File: src/rtl/imem_fetch_buffer.sv
// imem_fetch_buffer: instruction fetch stage with a small prefetch FIFO.
// Drives the memory instruction port from a fetch PC, captures the word that
// returns one cycle later and queues {pc, instruction} for decode. Redirects
// flush everything in flight so no stale word is ever delivered.
module imem_fetch_buffer #(
  parameter logic [31:0] RESET_PC   = 32'h0000_0000,
  parameter int          FIFO_DEPTH = 4
) (
  input  logic                          clk,
  input  logic                          rst_n,
  output logic [31:0]                   imem_address_o,
  input  logic [31:0]                   imem_instruction_i,
  input  logic                          redirect_valid_i,
  input  logic [31:0]                   redirect_pc_i,
  output logic                          out_valid_o,
  input  logic                          out_ready_i,
  output logic [31:0]                   out_pc_o,
  output logic [31:0]                   out_instruction_o,
  output logic [$clog2(FIFO_DEPTH):0]   fifo_count_o
);

  localparam int PTR_W = $clog2(FIFO_DEPTH);
  localparam int CNT_W = PTR_W + 1;
  localparam int SUM_W = CNT_W + 1;
  localparam logic [SUM_W-1:0] DEPTH_V = SUM_W'(FIFO_DEPTH);

  logic [31:0]      fetch_pc_q, fetch_pc_d;
  logic             inflight_q, inflight_d;
  logic [31:0]      inflight_pc_q, inflight_pc_d;
  logic [PTR_W-1:0] wr_ptr_q, wr_ptr_d;
  logic [PTR_W-1:0] rd_ptr_q, rd_ptr_d;
  logic [CNT_W-1:0] count_q, count_d;

  logic [31:0] pc_mem_q    [FIFO_DEPTH];
  logic [31:0] instr_mem_q [FIFO_DEPTH];

  logic             issue;
  logic             push;
  logic             pop;
  logic [SUM_W-1:0] credit_used;

  // Handshake decode: credit check for a new fetch, push of the returning word, pop by decode.
  always_comb begin
    // NOTE: combinational blocks use blocking assignments and give every output a value first,
    // so no latch can be inferred.
    credit_used = {1'b0, count_q} + SUM_W'(inflight_q);
    // A pop in the same cycle is deliberately not credited: keeps the rule simple and safe.
    issue       = !redirect_valid_i && (credit_used < DEPTH_V);
    push        = inflight_q && !redirect_valid_i;
    pop         = (count_q != '0) && out_ready_i && !redirect_valid_i;
  end

  // Next-state for fetch PC, in-flight tracker and FIFO pointers; redirect overrides everything.
  always_comb begin
    fetch_pc_d    = fetch_pc_q;
    inflight_d    = 1'b0;
    inflight_pc_d = inflight_pc_q;
    wr_ptr_d      = wr_ptr_q;
    rd_ptr_d      = rd_ptr_q;
    count_d       = count_q;

    if (redirect_valid_i) begin
      // The response for the current in-flight fetch arrives next cycle and is dropped
      // because inflight is cleared here.
      fetch_pc_d = {redirect_pc_i[31:2], 2'b00};
      wr_ptr_d   = '0;
      rd_ptr_d   = '0;
      count_d    = '0;
    end else begin
      if (issue) begin
        inflight_d    = 1'b1;
        inflight_pc_d = fetch_pc_q;
        fetch_pc_d    = fetch_pc_q + 32'd4;
      end
      if (push) wr_ptr_d = wr_ptr_q + PTR_W'(1);
      if (pop)  rd_ptr_d = rd_ptr_q + PTR_W'(1);
      case ({push, pop})
        2'b10:   count_d = count_q + CNT_W'(1);
        2'b01:   count_d = count_q - CNT_W'(1);
        default: count_d = count_q;
      endcase
    end
  end

  // Control state registers with synchronous active-low reset.
  always_ff @(posedge clk) begin
    // NOTE: sequential state is updated only with non-blocking assignments.
    if (!rst_n) begin
      fetch_pc_q    <= RESET_PC;
      inflight_q    <= 1'b0;
      inflight_pc_q <= 32'h0;
      wr_ptr_q      <= '0;
      rd_ptr_q      <= '0;
      count_q       <= '0;
    end else begin
      fetch_pc_q    <= fetch_pc_d;
      inflight_q    <= inflight_d;
      inflight_pc_q <= inflight_pc_d;
      wr_ptr_q      <= wr_ptr_d;
      rd_ptr_q      <= rd_ptr_d;
      count_q       <= count_d;
    end
  end

  // FIFO storage: capture {pc, instruction} when the fetched word returns.
  always_ff @(posedge clk) begin
    // NOTE: storage is not reset; entries are only observable once the count says they are valid.
    if (push) begin
      pc_mem_q[wr_ptr_q]    <= inflight_pc_q;
      instr_mem_q[wr_ptr_q] <= imem_instruction_i;
    end
  end

  assign imem_address_o    = fetch_pc_q;
  assign out_valid_o       = (count_q != '0);
  assign fifo_count_o      = count_q;
  // Head outputs read zero while empty so reset presents a clean bus.
  assign out_pc_o          = out_valid_o ? pc_mem_q[rd_ptr_q]    : 32'h0;
  assign out_instruction_o = out_valid_o ? instr_mem_q[rd_ptr_q] : 32'h0;

endmodule

File: config.mk
export PLATFORM = ihp-sg13g2
export DESIGN_NAME = imem_fetch_buffer
export DESIGN_NICKNAME = d
export VERILOG_FILES = /design/src/rtl/imem_fetch_buffer.sv
export SDC_FILE = /design/constraint.sdc
export NUM_CORES = 1
export LEC_CHECK = 0
export BUFFER_PORTS_ARGS = -buffer_cell sg13g2_buf_2
export CAP_MARGIN = 30
export CELL_PAD_IN_SITES_DETAIL_PLACEMENT = 1
export CELL_PAD_IN_SITES_GLOBAL_PLACEMENT = 1
export CORE_ASPECT_RATIO = 2
export CORE_MARGIN = 24
export CORE_UTILIZATION = 50
export DETAILED_ROUTE_END_ITERATION = 12
export PLACE_DENSITY_LB_ADDON = 0.1
export SLEW_MARGIN = 40
export SYNTH_ARGS = -nofsm -noshare
export SYNTH_HDL_FRONTEND = slang
export SYNTH_SLANG_ARGS = --single-unit
File: constraint.sdc
create_clock -name clk -period 1.75 [get_ports clk]
set_input_delay 0.175 -clock clk [delete_from_list [all_inputs] [get_ports clk]]
set_output_delay 0.175 -clock clk [all_outputs]
set_load 0.02 [all_outputs]
Yosys cells after proc, flatten, opt, wreduce, memory -nomap -nowiden:

Memories as Yosys holds them, arrays and structs flattened. A register that Yosys moved wholly into a read port is not among the register bits.
Index checks and enable logic that the tools add are counted.

* flip-flop bits (word level): 72
* latch bits: 0
* RAM bits: 256
* ROM bits: 0
* input bits: 68
* output and inout bits: 100
* logic and storage cells: 42
* memories kept: 2

* add/sub/neg operators: 6
* $mul: 0
* divide/modulo/power cells: 0
* order comparisons: 1
* equality and inequality tests: 2
* shift operators: 0
* multiplexer cells: 12
* bitwise operators: 2
* reduce and logical (&&, ||, !) cells: 10

Memories
* instr_mem_q: words 4, bits a word 32, read ports 1, clocked after Yosys merged registers in 1, write ports 1, RTL line 35 `logic [31:0] instr_mem_q [FIFO_DEPTH];`
* pc_mem_q: words 4, bits a word 32, read ports 1, clocked after Yosys merged registers in 1, write ports 1, RTL line 34 `logic [31:0] pc_mem_q [FIFO_DEPTH];`

Operators with widths (count)
* $mux W32: 4
* $add A32 B3 Y32 const B: 1
* $mux W2: 4
* $pmux W3 S2: 1
* $add A2 B1 Y2 const B: 2
* $add A3 B1 Y4: 1
* $logic_and A1 B1 Y1: 4
* $lt A4 B3 Y1 const B: 1
* $reduce_bool A2 Y1: 2
* $add A3 B1 Y3 const B: 1
* $mux W1: 3
* $reduce_bool A3 Y1: 1
* $sub A3 B1 Y3 const B: 1
* $eq A2 B1 Y1 const B: 1
* $eq A2 B2 Y1 const B: 1
* $not A1 Y1: 2
* $reduce_and A2 Y1: 1
* $reduce_or A2 Y1: 1
* $logic_not A1 Y1: 1

Logic depth before layout (Yosys ltp):

* depth after elaboration: 5
* gate-level depth with buffers: 8
* gate-level depth less buffers: 5

Least setup slack after synthesis:

Ideal clock, no wire load.

* path kind: reg-to-reg
* start point: reg count_q[2] (netlist: fifo_count_o[2])
* end point: reg fetch_pc_q[13] (netlist: imem_address_o[13])
* setup time: 0.122 ns
* data arrival time: 1.172 ns
* required time: 1.628 ns
* setup slack: 0.456 ns
* cell stages (with the launch flop): 9
* buffers on the path: 3
* clock period less this slack: 1.294 ns
* cells stage by stage: dfrbpq_1 -> buf_16 -> nand3b_1 -> buf_4 -> nor4_2 -> buf_8 -> nand4_1 -> xor2_1 -> a21oi_2

* cells in the longest elaborated chain, start to end: 4

Ends and longest elaborated chain
* start: declaration: RTL line 32 `logic [CNT_W-1:0] count_q, count_d;`
* start signal: assignment: RTL line 101 `count_q <= count_d;`
* $add A3 B1 Y4: RTL line 46 `credit_used = {1'b0, count_q} + SUM_W'(inflight_q);`
* $lt A4 B3 Y1: RTL line 48 `issue = !redirect_valid_i && (credit_used < DEPTH_V);`
* $logic_and A1 B1 Y1: RTL line 48
* $reduce_bool A2 Y1 (no source line)
* end signal: assignment: RTL line 96 `fetch_pc_q <= fetch_pc_d;`
* end: declaration: RTL line 27 `logic [31:0] fetch_pc_q, fetch_pc_d;`

No other way between the ends.
A chain may end at the register's enable or synchronous reset.

==> flow_metrics.tcl <==
set metrics [dict create \
    skew_ns 0.00737 \
    drtIter0Drc 370 \
    syn_inst 1071 \
    max-vdd-ir-drop_v 0.00668 \
    dp_hpwl_mm 38.6 \
    rr_endpoint "instr_mem_q[0][14]" \
    grt_pass1_wl_mm 78.6 \
    area_growth_pct 23.8 \
    dieWidth_um 212 \
    synth_cell_types 33 \
    drt_first_pass_iters 4 \
    drive_gt1_share_pct 17.0 \
    htree_levels 3 \
    metal2_usage_pct 22.8 \
    cts_resized 0 \
    nNetsFinal 1696 \
    ys_ff_latch 318 \
    synthesis.area_sq_um 26800 \
    yosysSeqAreaShare_pct 58.1 \
    cts_tree "done" \
    p_per_area_nw_per_um2 539 \
    clk_path_buf_depth 3 \
    grt_pass1_vias 10500 \
    reg2reg_slack_ns 0.27 \
    gr-usage-metal3_pct 12.5 \
    period_needed_ns 1.61 \
    port_buffers 161 \
    rsz0062_at_grt "false" \
    drv_fanout 0 \
    rr_worst_depth 7 \
    syn_avg_cell_area_sq_um 25.0 \
    p_leak_nw 1290 \
    ios 168 \
    wl_per_cell_um 31.3 \
    layout_common_cells "dfrbpq_1 (318), tiehi (318), mux2_1 (249)" \
    grt-ovfl-total 0 \
    clk_latency_ns 0.27 \
    cp-endpoint "out_instruction_o[5]" \
    start_util_pct 51.0 \
    cts_hold_buf 0 \
    root_buffer "buf_16" \
    synth_ff_type "dfrbpq_1" \
    grt_max_degree 9 \
    die_h_um 375 \
    max_freq_mhz 622 \
    n_antenna_cell 0 \
    grt_most_used_layer "Metal2" \
    cts_setup_buffers 0 \
    grt_use_metal4_pct 0.0380 \
    taps 0 \
    vias 9261 \
    tns_ns 0 \
    place.gp.congestion 0.526 \
    worst_slew_margin_rel_pct 87.9 \
    run_status "finished clean" \
    via_per_inst 5.69 \
    antenna_found_initial 0 \
    wl_mm 51.0 \
    setup_viol 0 \
    final.period_utilization_pct 91.9 \
    ys_warn_count 1 \
    max_cap_viol_count 0 \
    startpoint_type "register" \
    worstMarginPinSlew_ns 0.303 \
    crit_type "reg2out" \
    path_clk_slew_ns 0.02 \
    hold_class "in2reg" \
    antenna_left 0 \
    cts_buffers 49 \
    placed_cells 1577 \
    hold_viol_final 0 \
    core_sq_um 52600 \
    cts.sinks 318 \
    timing.rr.start "inflight_q" \
    row_count 85 \
    track_usage_pct 8.55 \
    arrival_ns 1.43 \
    crit_path_end_kind "output pin" \
    hold_path_depth 3 \
    finalNonFillerCells 1627 \
    path_max_fanout 7 \
    slew_viol_final 0 \
    critical_path_required_ns 1.57 \
    dieArea_sq_um 79500 \
    drc_errors 0 \
]
## worst min path at each step
stage | start | end | slack [ns]
6_report | redirect_pc_i[28] | imem_address_o[28] | 0.09
5_1_grt | redirect_pc_i[25] | imem_address_o[25] | 0.04
4_1_cts | redirect_pc_i[25] | imem_address_o[25] | 0.05
3_5_place_dp | pc_mem_q[1][24] | pc_mem_q[1][24] | 0.31
3_3_place_gp | instr_mem_q[1][22] | instr_mem_q[1][22] | 0.31
2_1_floorplan | redirect_pc_i[28] | imem_address_o[28] | 0.28
## critical path: stages, from the launching register on
cell	delay, ns
dfrbpq_1	0.30
buf_4	0.22
buf_4	0.19
mux4_1	0.27
and2_1	0.09
buf_2	0.10
## per-layer routing
metal / part of all wire, % / wire, um
Metal2: 58 / 29400
Metal3: 41 / 20800
Metal5: 0 / 0
Metal4: 1.5 / 747
## cell usage after synthesis (all sizes together) (14+ instances only)
master / n / area (sq um)
nand2b: 29 / 263
mux4: 62 / 2360
xnor2: 23 / 334
a21oi: 49 / 461
mux2: 249 / 4520
nand3: 14 / 127
and2: 71 / 644
o21ai: 30 / 272
dfrbpq: 318 / 15600
buf: 92 / 914
nand2: 47 / 341
## layout make-up
class,count,area [sq um]
fillers,3006,19400
flip-flops and latches,318,15600
multi-input cells,648,10200
repair buffers,278,2730
tie cells,322,2340
clock buffers,49,2220
inverters,11,59.9
clock inverters,1,7.26
## cell families after synthesis
group	share of synthesized area, %
other cells	0.0542
compound gates	2.82
mux	25.7
xor+xnor	1.90
buf+inv	3.64
flops	58.1
simple gates	7.79
## state kept, by name (all words and copies together), names as in the netlist, named ones only
name,cells
instr_mem_q,128
pc_mem_q,120
imem_address_o,30
inflight_pc_q,30
fifo_count_o,3
rd_ptr_q,2
wr_ptr_q,2
inflight_q,1
## report_power, final
group          switching, mW  internal, mW
combinational          0.455         0.566
sequential             0.196          10.4
clock                   2.14          4.08
## stage by stage
stage	util (%)	instance area (sq um)	setup WS, ns	hold WS, ns	power, mW
final	63.1	33200	0.142	0.0875	17.9
after detailed placement	58.8	30900	0.284	0.309	11.7
after floorplan	-	29100	0.456	0.278	11.4
after CTS	63.1	33200	0.0449	0.0484	17.9
after global routing	63.1	33200	0.0189	0.0429	18.3
after global placement	58.8	30900	0.323	0.308	11.7
Note: power is estimated with default switching activity, not from simulation.
